--- src/rtl/health_tracker.sv ---
// Per-player health, i-frame and death tracking for the 1v1 fight, one cycle per video frame.
// Optional HEALTH_REGEN_EN adds slow health regeneration while a damaged player stays READY.
module health_tracker #(
  parameter logic [2:0] MAX_HEALTH   = 3'd5,
  parameter logic [2:0] HEAVY_DMG    = 3'd2,
  parameter int         IFRAMES      = 30,
  parameter int         REGEN_FRAMES = 180
) (
  input  logic       clk,
  input  logic       reset,
  input  logic [2:0] game_state,
  input  logic       p1_hit,
  input  logic       p2_hit,
  input  logic       p1_heavy,
  input  logic       p2_heavy,
  input  logic       p1_block,
  input  logic       p2_block,
  output logic [2:0] player1_health,
  output logic [2:0] player2_health,
  output logic       p1_invuln,
  output logic       p2_invuln,
  output logic       p1_dmg_ack,
  output logic       p2_dmg_ack
);

  localparam int CNT_W = (IFRAMES > 1) ? $clog2(IFRAMES) : 1;

  typedef enum logic [1:0] {READY, IFRAME, DEAD} state_t;

  function automatic logic [2:0] sat_sub(input logic [2:0] h, input logic [2:0] d);
    return (h > d) ? h - d : 3'd0;
  endfunction

  logic [1:0]       hit_in, heavy_in, block_in;
  logic [1:0]       hit_q, hit_d, ack_q, ack_d;
  logic [2:0]       health_q [2];
  logic [2:0]       health_d [2];
  state_t           state_q  [2];
  state_t           state_d  [2];
  logic [CNT_W-1:0] cnt_q    [2];
  logic [CNT_W-1:0] cnt_d    [2];

`ifdef HEALTH_REGEN_EN
  localparam int RG_W = (REGEN_FRAMES > 1) ? $clog2(REGEN_FRAMES) : 1;
  logic [RG_W-1:0]  regen_q  [2];
  logic [RG_W-1:0]  regen_d  [2];
`endif

  assign hit_in   = {p2_hit, p1_hit};
  assign heavy_in = {p2_heavy, p1_heavy};
  assign block_in = {p2_block, p1_block};

  always_comb begin
    hit_d = hit_in;
    ack_d = 2'b00;
    for (int i = 0; i < 2; i++) begin
      health_d[i] = health_q[i];
      state_d[i]  = state_q[i];
      cnt_d[i]    = cnt_q[i];
`ifdef HEALTH_REGEN_EN
      regen_d[i]  = '0;
`endif
      case (game_state)
        3'd2: begin
          case (state_q[i])
            READY: begin
              if (hit_in[i] && !hit_q[i] && !block_in[i]) begin
                health_d[i] = sat_sub(health_q[i], heavy_in[i] ? HEAVY_DMG : 3'd1);
                ack_d[i]    = 1'b1;
                if (health_d[i] == 3'd0) begin
                  state_d[i] = DEAD;
                end else begin
                  state_d[i] = IFRAME;
                  cnt_d[i]   = CNT_W'(IFRAMES - 1);
                end
              end
`ifdef HEALTH_REGEN_EN
              else if (health_q[i] != 3'd0 && health_q[i] < MAX_HEALTH) begin
                if (regen_q[i] == RG_W'(REGEN_FRAMES - 1)) begin
                  health_d[i] = health_q[i] + 3'd1;
                end else begin
                  regen_d[i] = regen_q[i] + 1'b1;
                end
              end
`endif
            end
            IFRAME: begin
              if (cnt_q[i] == '0) begin
                state_d[i] = READY;
              end else begin
                cnt_d[i] = cnt_q[i] - 1'b1;
              end
            end
            default: begin
              state_d[i]  = DEAD;
              health_d[i] = 3'd0;
            end
          endcase
        end
        // Round over: everything holds so the result screen shows final values
        3'd3, 3'd4, 3'd5: begin
        end
        default: begin
          health_d[i] = MAX_HEALTH;
          state_d[i]  = READY;
          cnt_d[i]    = '0;
        end
      endcase
    end
  end

  always_ff @(posedge clk or posedge reset) begin
    if (reset) begin
      hit_q <= 2'b00;
      ack_q <= 2'b00;
      for (int i = 0; i < 2; i++) begin
        health_q[i] <= MAX_HEALTH;
        state_q[i]  <= READY;
        cnt_q[i]    <= '0;
`ifdef HEALTH_REGEN_EN
        regen_q[i]  <= '0;
`endif
      end
    end else begin
      hit_q <= hit_d;
      ack_q <= ack_d;
      for (int i = 0; i < 2; i++) begin
        health_q[i] <= health_d[i];
        state_q[i]  <= state_d[i];
        cnt_q[i]    <= cnt_d[i];
`ifdef HEALTH_REGEN_EN
        regen_q[i]  <= regen_d[i];
`endif
      end
    end
  end

  assign player1_health = health_q[0];
  assign player2_health = health_q[1];
  assign p1_invuln      = (state_q[0] == IFRAME);
  assign p2_invuln      = (state_q[1] == IFRAME);
  assign p1_dmg_ack     = ack_q[0];
  assign p2_dmg_ack     = ack_q[1];

endmodule

--- config.mk ---
export PLATFORM = ihp-sg13g2
export DESIGN_NAME = health_tracker
export DESIGN_NICKNAME = d
export VERILOG_FILES = /design/src/rtl/health_tracker.sv
export SDC_FILE = /design/constraint.sdc
export NUM_CORES = 1
export LEC_CHECK = 0
export BUFFER_PORTS_ARGS = -buffer_cell sg13g2_buf_2
export CORE_ASPECT_RATIO = 1.25
export CORE_MARGIN = 22
export CORE_UTILIZATION = 52
export DETAILED_ROUTE_END_ITERATION = 8
export PLACE_DENSITY = 0.77
export SYNTH_ARGS = -nofsm -noshare
export SYNTH_HDL_FRONTEND = slang
export SYNTH_SLANG_ARGS = --single-unit
--- constraint.sdc ---
create_clock -name clk -period 1.3 [get_ports clk]
set_clock_uncertainty 0.15 [all_clocks]
set_input_delay 0.26 -clock clk [delete_from_list [all_inputs] [get_ports clk]]
set_output_delay 0.26 -clock clk [all_outputs]
set_load 0.01 [all_outputs]
==> flow_metrics.env, run 1 <==
export IMPL_clock_path_buffers=2
export IMPL_crit_reg2reg_launch="player1_health[1]"
export IMPL_clock_latency_ns=0.19
export IMPL_critical_path_top_delay_family="simple AND/OR/NAND/NOR gates"
export IMPL_crit_required_ns=1.23
export IMPL_synth_mux_area_fraction_pct=1.43
export IMPL_result_of_the_run="finished, final reports clean"
export IMPL_core_region_area_um2=4830
export IMPL_post_synth_instance_area_um2=2670
export IMPL_metal3RoutedLength_mm=2.01
export IMPL_dominant_combinational_cell_family_by_area_after_synthesis="simple AND/OR/NAND/NOR gates"
export IMPL_clock_sink_count=24
export IMPL_portBuffers=20
export IMPL_power_per_cell_area_nw_per_um2=559
export IMPL_wl_metal2_mm=3.20
export IMPL_num_nets_final=244
export IMPL_root_buffer="buf_4"
export IMPL_gp_routability_congestion=0.490
export IMPL_capturing_element_type_of_the_critical_path="register"
export IMPL_crit_fanout=6
export IMPL_die_area_um2=13400
export IMPL_metal4_wirelength_um=555
export IMPL_critPathBufInv=3
export IMPL_grt_pass1_vias=1458
export IMPL_worst_r2r_path_depth=5
export IMPL_critPathArrivalTime_ns=1.18
export IMPL_slew_at_the_pin_closest_to_its_max_slew_limit_ns=0.242
export IMPL_timing_hold_ws_ns=0.107
export IMPL_vias_per_cell=6.97
export IMPL_syn_nets=186
export IMPL_grt_usage_pct=6.14
export IMPL_max_stage_delay_ns=0.18
export IMPL_grt_antenna_before_repair=0
export IMPL_maxSlewViolCount=0
export IMPL_period_needed_ns=1.25
export IMPL_worst_hold_path_num_cells=3
export IMPL_antenna_left=0
export IMPL_timing_hold_worst_endpoint="ack_q[0]"
export IMPL_hold_start="p1_block"
export IMPL_cap_violations=0
export IMPL_final_setup_tns_ns=0
export IMPL_die_height_um=124
export IMPL_dp_cells=222
export IMPL_drtIter0Drc=180
export IMPL_crit_slowest_cell="nor2_1"
export IMPL_post_drt_wl_per_cell_um=25.0
export IMPL_synth_xor_area_share_pct=0
export IMPL_std_cell_rows=20
export IMPL_initial_core_utilization_pct=55.2
export IMPL_netlist_top_cells_area="dfrbpq_1, o21ai_1, a21o_1"
export IMPL_yosys_cell_types_count=27
export IMPL_layout_core_utilization_pct=66.0
export IMPL_cp_cell_sequence="buf_2 > nand2b_2 > buf_1 > nor2_1 > buf_1 > nand4_1 > a21oi_1 > a21o_1"
export IMPL_path_class="in -> reg"
export IMPL_tritoncts="done"
export IMPL_dp_final_hpwl_mm=4.55
export IMPL_global_route_overflow_total=0
export IMPL_synthToLayoutAreaGrowth_pct=19.5
export IMPL_ys_ff_latch=24
export IMPL_timing_hold_violations_final=0
export IMPL_achievable_frequency_mhz=801
export IMPL_count_leader_synth="dfrbpq_1"
export IMPL_power_ir_vdd_worst_uv=4790
export IMPL_post_synthesis_cells=175
export IMPL_diodes=0
export IMPL_drt_total_wl_mm=5.77
export IMPL_syn_mean_instance_area_um2=15.2
export IMPL_floorplan_die_width_um=108
export IMPL_path_clk_slew_ns=0.04
export IMPL_critPathMostFrequentCell="buf_1"
export IMPL_global_route_wire_length_before_repair_mm=9.30
export IMPL_start_kind="input pin"
export IMPL_grt_max_degree=9
export IMPL_number_of_fill_cells_in_the_layout=238
export IMPL_drc_errors=0
export IMPL_ys_dominant_reg_cell="dfrbpq_1"
export IMPL_vias=1611
export IMPL_well_tap_count=0
export IMPL_numCtsBuffers=5
export IMPL_drive_gt1_share_pct=22.1
export IMPL_hold_path_class="in -> reg"
export IMPL_synth_compound_gate_area_share_pct=17.6
export IMPL_timing_max_slew_rel_slack_pct=90.4
export IMPL_synth_top_area_share_pct=44.1
export IMPL_synthesis_yosys_warnings=1
export IMPL_yosysSeqAreaShare_pct=44.1
export IMPL_fanout_violations=0
export IMPL_synth_commonest_cells="dfrbpq_1, inv_1, o21ai_1"
export IMPL_drt_pass1_iter_count=4
export IMPL_rrSetupSlack_ns=0.08
export IMPL_p_leak_nw=120
export IMPL_r2r_end="cnt_q[7]"
export IMPL_finalSetupViolations=0
export IMPL_layout_cells_non_filler=231
export IMPL_htree_num_levels=2
export IMPL_yosys_area_share_simple_pct=32.2
export IMPL_yosys_top_cell_by_area="dfrbpq_1"
export IMPL_num_io_pins=21
export IMPL_period_share_pct=96.1
registers in the layout, indices dropped and copies added (netlist names):
register / flops
ack_q: 2
cnt_q: 10
hit_q: 2
player1_health: 3
player2_health: 3
state_q: 4
cells by family (layout without fill, tap and decap cells):
group                  after synthesis  count (layout)
multiplexers                         2               2
flip-flops                          24              24
AND/OR/NAND/NOR                     87              87
AO/OA/AOI/OAI                       44              44
buffers and inverters               18              74
metal layers:
layer	vias up	track usage, %	part of all wire [%]
Metal2	729	18.3	55
Metal5	-	0	0.16
Metal3	111	7.39	35
Metal4	5	0.574	9.6
Metal1	766	-	-
power breakdown:
group	total, mW	switching [mW]	internal (mW)
Clock	0.294	0.153	0.142
Combinational	0.348	0.197	0.150
Sequential	1.14	0.0516	1.09
worst max-delay path by stage:
| stage | start | to | slack [ns] | cells past startpoint |
|---|---|---|---|---|
| 6_report | game_state[2] | player1_health[1] | 0.05 | 8 |
| 5_1_grt | game_state[2] | player1_health[1] | -0.002 | 8 |
| 4_1_cts | state_q[1] | p2_invuln | 0.003 | 4 |
| 3_5_place_dp | game_state[2] | cnt_q[3] | -0.14 | 7 |
| 3_3_place_gp | game_state[2] | cnt_q[2] | -0.07 | 7 |
| 2_1_floorplan | game_state[2] | cnt_q[3] | 0.08 | 6 |
worst register-to-register path, delay by kind of cell (launching register included):
family / cells / stage delay (ns)
flip-flops: 1 / 0.23
buffers and inverters: 1 / 0.08
AND/OR/NAND/NOR: 2 / 0.23
AO/OA/AOI/OAI: 2 / 0.39
per-stage QoR:
step	power [mW]	worst slack [ns]	instance area, um2
3_5_place_dp	1.48	-0.140	3050
2_1_floorplan	1.35	0.0755	2670
6_report	1.78	0.0510	3190
3_3_place_gp	1.46	-0.0664	3050
5_1_grt	1.86	-0.00185	3190
4_1_cts	1.77	0.00313	3140
placed cells by master (no fill, tap or decap), types with 3 or more instances in the layout:
cell type / netlist / final
nand2b_1: 8 / 8
nor4_1: 5 / 5
nor3_1: 11 / 10
or2_1: 3 / 3
dfrbpq_1: 24 / 22
a21o_1: 9 / 9
o21ai_1: 15 / 15
and4_1: 5 / 5
nand2_1: 9 / 9
nor4_2: 3 / 3
inv_1: 15 / 12
a221oi_1: 5 / 5
and2_1: 3 / 3
a21oi_1: 12 / 12
buf_2: 0 / 28
nand3_1: 11 / 11
nand3b_1: 3 / 3
nor2b_1: 5 / 5
nor2_1: 14 / 14
buf_4: 3 / 7
inv_2: 0 / 3
buf_1: 0 / 22
cell type report:
class                   instances  area, um2  share of cell area, %
clock buffers                   5       72.6                   2.28
inverters                      15       87.1                   2.73
multi-input cells             133       1370                   43.1
flip-flops and latches         24       1180                   37.0
repair buffers                 54        475                   14.9
what timing repair did:
item	4_1_cts	5_1_grt
resized for setup	2	5
cloned	0	0
pin swaps	0	2
hold buffers	1	1
endpoints found under the setup margin	1	7
setup buffers	0	2
endpoints found under the hold margin	1	1
(Power assumes the default switching activity.)
==> run 2, diff against run 1 <==
==> constraint.sdc (replaced) <==
create_clock -name clk -period 1.3 [get_ports clk]
set_clock_uncertainty 0.15 [all_clocks]
set_input_delay 0.26 -clock clk [delete_from_list [all_inputs] [get_ports clk]]
set_output_delay 0.26 -clock clk [all_outputs]
set_load 0.005 [all_outputs]
==> flow_metrics.env, run 2 (same netlist as run 1, synthesis figures left out) <==
export IMPL_number_of_fill_cells_in_the_layout=241
export IMPL_pre_cts_slack_ns=-0.140
export IMPL_p_leak_nw=120
export IMPL_antenna_left=0
export IMPL_dp_final_hpwl_mm=4.55
export IMPL_crit_required_ns=1.23
export IMPL_vias_per_cell=6.91
export IMPL_clock_latency_ns=0.19
export IMPL_drtIter0Drc=171
export IMPL_std_cell_rows=20
export IMPL_crit_slowest_cell="o21ai_1"
export IMPL_timing_hold_violations_final=0
export IMPL_clock_sink_count=24
export IMPL_num_nets_final=244
export IMPL_start_kind="register"
export IMPL_achievable_frequency_mhz=801
export IMPL_num_io_pins=21
export IMPL_register_name_with_the_most_flops="cnt_q"
export IMPL_drc_errors=0
export IMPL_die_height_um=124
export IMPL_gp_routability_congestion=0.490
export IMPL_cap_violations=0
export IMPL_timing_max_slew_rel_slack_pct=90.4
export IMPL_floorplan_die_width_um=108
export IMPL_clock_path_buffers=2
export IMPL_layout_core_utilization_pct=66.0
export IMPL_timing_hold_worst_endpoint="ack_q[0]"
export IMPL_hold_path_class="in -> reg"
export IMPL_rrSetupSlack_ns=0.05
export IMPL_post_route_worst_setup_slack_ns=0.0518
export IMPL_cp_cell_sequence="nor2b_1 > a21oi_1 > o21ai_1 > buf_1 > nand3_1 > a21o_1"
export IMPL_final_common_cell="buf_2"
export IMPL_largest_register_ff_count=10
export IMPL_grt_pass1_vias=1458
export IMPL_metal4_wirelength_um=587
export IMPL_report_power_total_mw=1.78
export IMPL_diodes=0
export IMPL_power_ir_vdd_worst_uv=4790
export IMPL_max_stage_delay_ns=0.19
export IMPL_worst_hold_path_num_cells=3
export IMPL_drt_pass1_iter_count=4
export IMPL_mostFrequentLayoutCells="buf_2, buf_1, dfrbpq_1"
export IMPL_metal3RoutedLength_mm=2.01
export IMPL_vias=1597
export IMPL_slew_at_the_pin_closest_to_its_max_slew_limit_ns=0.240
export IMPL_timing_hold_ws_ns=0.104
export IMPL_hold_start="p1_block"
export IMPL_crit_fanout=5
export IMPL_well_tap_count=0
export IMPL_initial_core_utilization_pct=55.2
export IMPL_path_class="reg -> reg"
export IMPL_htree_num_levels=2
export IMPL_post_drt_wl_per_cell_um=25.4
export IMPL_period_share_pct=96.0
export IMPL_crit_reg2reg_launch="hit_q[0]"
export IMPL_period_needed_ns=1.25
export IMPL_highest_signal_layer="Metal5"
export IMPL_dpl_cell_area_um2=3050
export IMPL_global_route_wire_length_before_repair_mm=9.30
export IMPL_maxSlewViolCount=0
export IMPL_final_design_area_no_fill_um2=3190
export IMPL_grt_usage_pct=6.14
export IMPL_result_of_the_run="finished, final reports clean"
export IMPL_global_route_overflow_total=0
export IMPL_grt_antenna_before_repair=0
export IMPL_numCtsBuffers=5
export IMPL_power_per_cell_area_nw_per_um2=559
export IMPL_critPathArrivalTime_ns=1.18
export IMPL_worst_r2r_path_depth=6
export IMPL_root_buffer="buf_4"
export IMPL_top_regs="cnt_q: 10 flops, state_q: 4 flops"
export IMPL_fanout_violations=0
export IMPL_r2r_end="cnt_q[6]"
export IMPL_synthToLayoutAreaGrowth_pct=19.5
export IMPL_die_area_um2=13400
export IMPL_portBuffers=20
export IMPL_grt_max_degree=9
export IMPL_drive_gt1_share_pct=22.1
export IMPL_capturing_element_type_of_the_critical_path="register"
export IMPL_drt_total_wl_mm=5.86
export IMPL_finalSetupViolations=0
export IMPL_core_region_area_um2=4830
export IMPL_wl_metal2_mm=3.26
export IMPL_path_clk_slew_ns=0.04
export IMPL_tritoncts="done"
## run 2: cell count changes in the layout (fill, tap and decap cells not counted)
cell	delta
dfrbpq_1	-1
dfrbpq_2	+1
inv_1	+1
inv_2	-1
## run 2: cell type report
type	count	area [um2]	share of cell area, %
multi-input cells	133	1370	43.1
flip-flops and latches	24	1180	37.1
repair buffers	54	475	14.9
inverters	15	85.3	2.68
clock buffers	5	72.6	2.28
## run 2: per-stage QoR
step,std cells,setup TNS [ns]
final,231,0
after floorplan,175,0
after detailed placement,222,-1.05
after CTS,228,0
after global placement,222,-0.397
after global routing,231,-0.0438
## run 2: worst max-delay path by stage
| stage | startpoint | to | slack [ns] | cells after the start |
|---|---|---|---|---|
| 2_1_floorplan | game_state[2] | cnt_q[3] | 0.08 | 6 |
| 3_3_place_gp | game_state[2] | cnt_q[2] | -0.07 | 7 |
| 3_5_place_dp | game_state[2] | cnt_q[3] | -0.14 | 7 |
| 4_1_cts | state_q[1] | p2_invuln | 0.01 | 4 |
| 5_1_grt | hit_q[0] | cnt_q[6] | -0.04 | 6 |
| 6_report | hit_q[0] | cnt_q[6] | 0.05 | 6 |
## run 2: routing by layer
metal / track usage (%) / up-vias
Metal3: 7.39 / 98
Metal4: 0.574 / 2
Metal2: 18.3 / 732
Metal1: - / 765
Metal5: 0 / -
## run 2: repair_timing
action,4_1_cts,5_1_grt
hold buffers,1,1
gates resized for setup,2,5
gates cloned,0,0
hold endpoints to repair,1,1
setup endpoints to repair,1,6
pin swaps,0,2
setup buffers,0,2
## run 2: where the power goes
part	internal, mW	switching, mW	total (mW)
clock network	0.142	0.155	0.297
registers	1.09	0.0524	1.14
logic	0.150	0.193	0.344
## run 2: critical path, delay by kind of cell, from the launching register on
kind | cells | cell delay [ns]
AND/OR/NAND/NOR | 2 | 0.17
buffers and inverters | 1 | 0.12
AO/OA/AOI/OAI | 3 | 0.51
flip-flops | 1 | 0.17
==> run 3, diff against run 2 <==
==> constraint.sdc (replaced) <==
create_clock -name clk -period 1.3 [get_ports clk]
set_clock_uncertainty 0.15 [all_clocks]
set_input_delay 0.13 -clock clk [delete_from_list [all_inputs] [get_ports clk]]
set_output_delay 0.13 -clock clk [all_outputs]
set_load 0.005 [all_outputs]
==> flow_metrics.env, run 3 (same netlist as run 1, synthesis figures left out) <==
export IMPL_result_of_the_run="finished, final reports clean"
export IMPL_register_name_with_the_most_flops="cnt_q"
export IMPL_grt_antenna_before_repair=0
export IMPL_final_design_area_no_fill_um2=3120
export IMPL_die_area_um2=13400
export IMPL_global_route_overflow_total=0
export IMPL_clock_path_buffers=2
export IMPL_vias_per_cell=6.70
export IMPL_dp_final_hpwl_mm=4.35
export IMPL_die_height_um=124
export IMPL_power_per_cell_area_nw_per_um2=564
export IMPL_drc_errors=0
export IMPL_post_drt_wl_per_cell_um=24.4
export IMPL_period_needed_ns=1.25
export IMPL_crit_reg2reg_launch="state_q[2]"
export IMPL_post_route_worst_setup_slack_ns=0.0484
export IMPL_num_io_pins=21
export IMPL_switching_power_uw=392
export IMPL_crit_fanout=8
export IMPL_clock_latency_ns=0.19
export IMPL_grt_max_degree=9
export IMPL_drt_total_wl_mm=5.46
export IMPL_rsz_0062_raised_after_global_routing="yes"
export IMPL_finalSetupViolations=0
export IMPL_timing_hold_violations_final=0
export IMPL_final_setup_tns_ns=0
export IMPL_power_ir_vdd_worst_uv=6210
export IMPL_fanout_violations=0
export IMPL_drive_gt1_share_pct=17.9
export IMPL_timing_hold_worst_endpoint="ack_q[1]"
export IMPL_period_share_pct=96.3
export IMPL_r2r_end="cnt_q[8]"
export IMPL_path_class="reg -> reg"
export IMPL_worst_hold_path_num_cells=3
export IMPL_wl_metal2_mm=3.19
export IMPL_gp_routability_congestion=0.497
export IMPL_start_kind="register"
export IMPL_drtIter0Drc=120
export IMPL_grt_pass1_vias=1481
export IMPL_diodes=0
export IMPL_portBuffers=20
export IMPL_htree_num_levels=2
export IMPL_cellInternalPower_mw=1.37
export IMPL_dp_cells=215
export IMPL_p_leak_nw=120
export IMPL_drt_pass1_iter_count=4
export IMPL_timing_hold_ws_ns=0.0269
export IMPL_cap_violations=0
export IMPL_timing_critical_path_from="state_q[2]"
export IMPL_largest_register_ff_count=10
export IMPL_power_share_switching_pct=22.2
export IMPL_numCtsBuffers=5
export IMPL_final_common_cell="dfrbpq_1"
export IMPL_layout_cells_non_filler=224
export IMPL_number_of_fill_cells_in_the_layout=258
export IMPL_metal4_wirelength_um=421
export IMPL_well_tap_count=0
export IMPL_root_buffer="buf_4"
export IMPL_synthToLayoutAreaGrowth_pct=17.1
export IMPL_power_share_sequential_pct=64.5
export IMPL_timing_max_slew_rel_slack_pct=88.8
export IMPL_initial_core_utilization_pct=55.2
export IMPL_worst_r2r_path_depth=5
export IMPL_clock_sink_count=24
export IMPL_num_nets_final=237
export IMPL_dpl_cell_area_um2=2970
export IMPL_std_cell_rows=20
export IMPL_critPathArrivalTime_ns=1.16
export IMPL_tritoncts="done"
export IMPL_grt_usage_pct=6.04
export IMPL_crit_required_ns=1.20
export IMPL_floorplan_die_width_um=108
export IMPL_global_route_wire_length_before_repair_mm=9.09
export IMPL_achievable_frequency_mhz=799
export IMPL_mostFrequentLayoutCells="dfrbpq_1, buf_2, buf_1"
export IMPL_capturing_element_type_of_the_critical_path="register"
export IMPL_maxSlewViolCount=0
export IMPL_hold_start="p2_hit"
export IMPL_path_clk_slew_ns=0.04
export IMPL_rrSetupSlack_ns=0.05
export IMPL_vias=1501
export IMPL_clk_pwr_share_pct=17.0
export IMPL_core_region_area_um2=4830
export IMPL_slew_at_the_pin_closest_to_its_max_slew_limit_ns=0.280
export IMPL_antenna_left=0
export IMPL_top_regs="cnt_q: 10 flops, state_q: 4 flops"
export IMPL_pre_cts_slack_ns=0.0450
export IMPL_hold_path_class="in -> reg"
export IMPL_metal3RoutedLength_mm=1.85
export IMPL_p_comb_share_pct=18.5
==> run 3: cell count changes in the layout (fill, tap and decap cells not counted), moves of 2 or more <==
| cell | before | now |
|---|---|---|
| buf_2 | 28 | 23 |
| inv_2 | 2 | 0 |
| buf_4 | 7 | 5 |
| dfrbpq_2 | 3 | 0 |
| dfrbpq_1 | 21 | 24 |
| inv_1 | 13 | 15 |
==> run 3: final cells by class <==
cell class | count | area (um2) | share of cell area (%)
clock buffer | 5 | 72.6 | 2.33
inverter | 15 | 81.6 | 2.62
multi-input combinational | 133 | 1380 | 44.2
sequential | 24 | 1180 | 37.7
timing repair buffer | 47 | 410 | 13.1
==> run 3: through the flow <==
stage                     util [%]  power, mW
final                         64.7       1.76
after global routing          64.7       1.84
after CTS                     64.1       1.76
after detailed placement      61.6       1.46
after global placement        61.6       1.45
after floorplan                  -       1.34
==> run 3: routing by layer <==
| metal | GRT usage, % | vias to the layer above | share of wire (%) |
|---|---|---|---|
| Metal1 | - | 752 | - |
| Metal2 | 18.3 | 673 | 58 |
| Metal3 | 7.23 | 76 | 34 |
| Metal4 | 0.287 | 0 | 7.7 |
| Metal5 | 0 | - | 0 |
==> run 3: critical path, cell delays in order, from the launching register on <==
cell and delay, ns:
dfrbpq_1 0.25, inv_1 0.11, nand3_1 0.10, o21ai_1 0.21
nand2_1 0.13, a221oi_1 0.15
==> run 3: what timing repair did <==
action / in CTS / in global routing
setup buffers: 0 / 1
hold buffers: 3 / 0
setup endpoints to repair: 0 / 8
resized for setup: 0 / 2
endpoints found under the hold margin: 3 / 0
==> run 3: worst max-delay path by stage <==
| stage | end | slack, ns | depth (start not counted) |
|---|---|---|---|
| global placement | cnt_q[2] | 0.06 | 7 |
| detailed placement | cnt_q[8] | 0.05 | 6 |
| CTS | p2_invuln | 0.07 | 4 |
| floorplan | cnt_q[2] | 0.17 | 5 |
| global route | cnt_q[8] | -0.01 | 5 |
| finish | cnt_q[8] | 0.05 | 5 |
==> run 3: power groups by stage <==
| stage | Clock [mW] | Sequential, mW | Combinational (mW) |
|---|---|---|---|
| after global routing | 0.328 | 1.14 | 0.364 |
| final | 0.300 | 1.14 | 0.325 |
| after detailed placement | 0 | 1.15 | 0.313 |
| after floorplan | 0 | 1.13 | 0.212 |
| after global placement | 0 | 1.14 | 0.303 |
| after CTS | 0.308 | 1.13 | 0.320 |
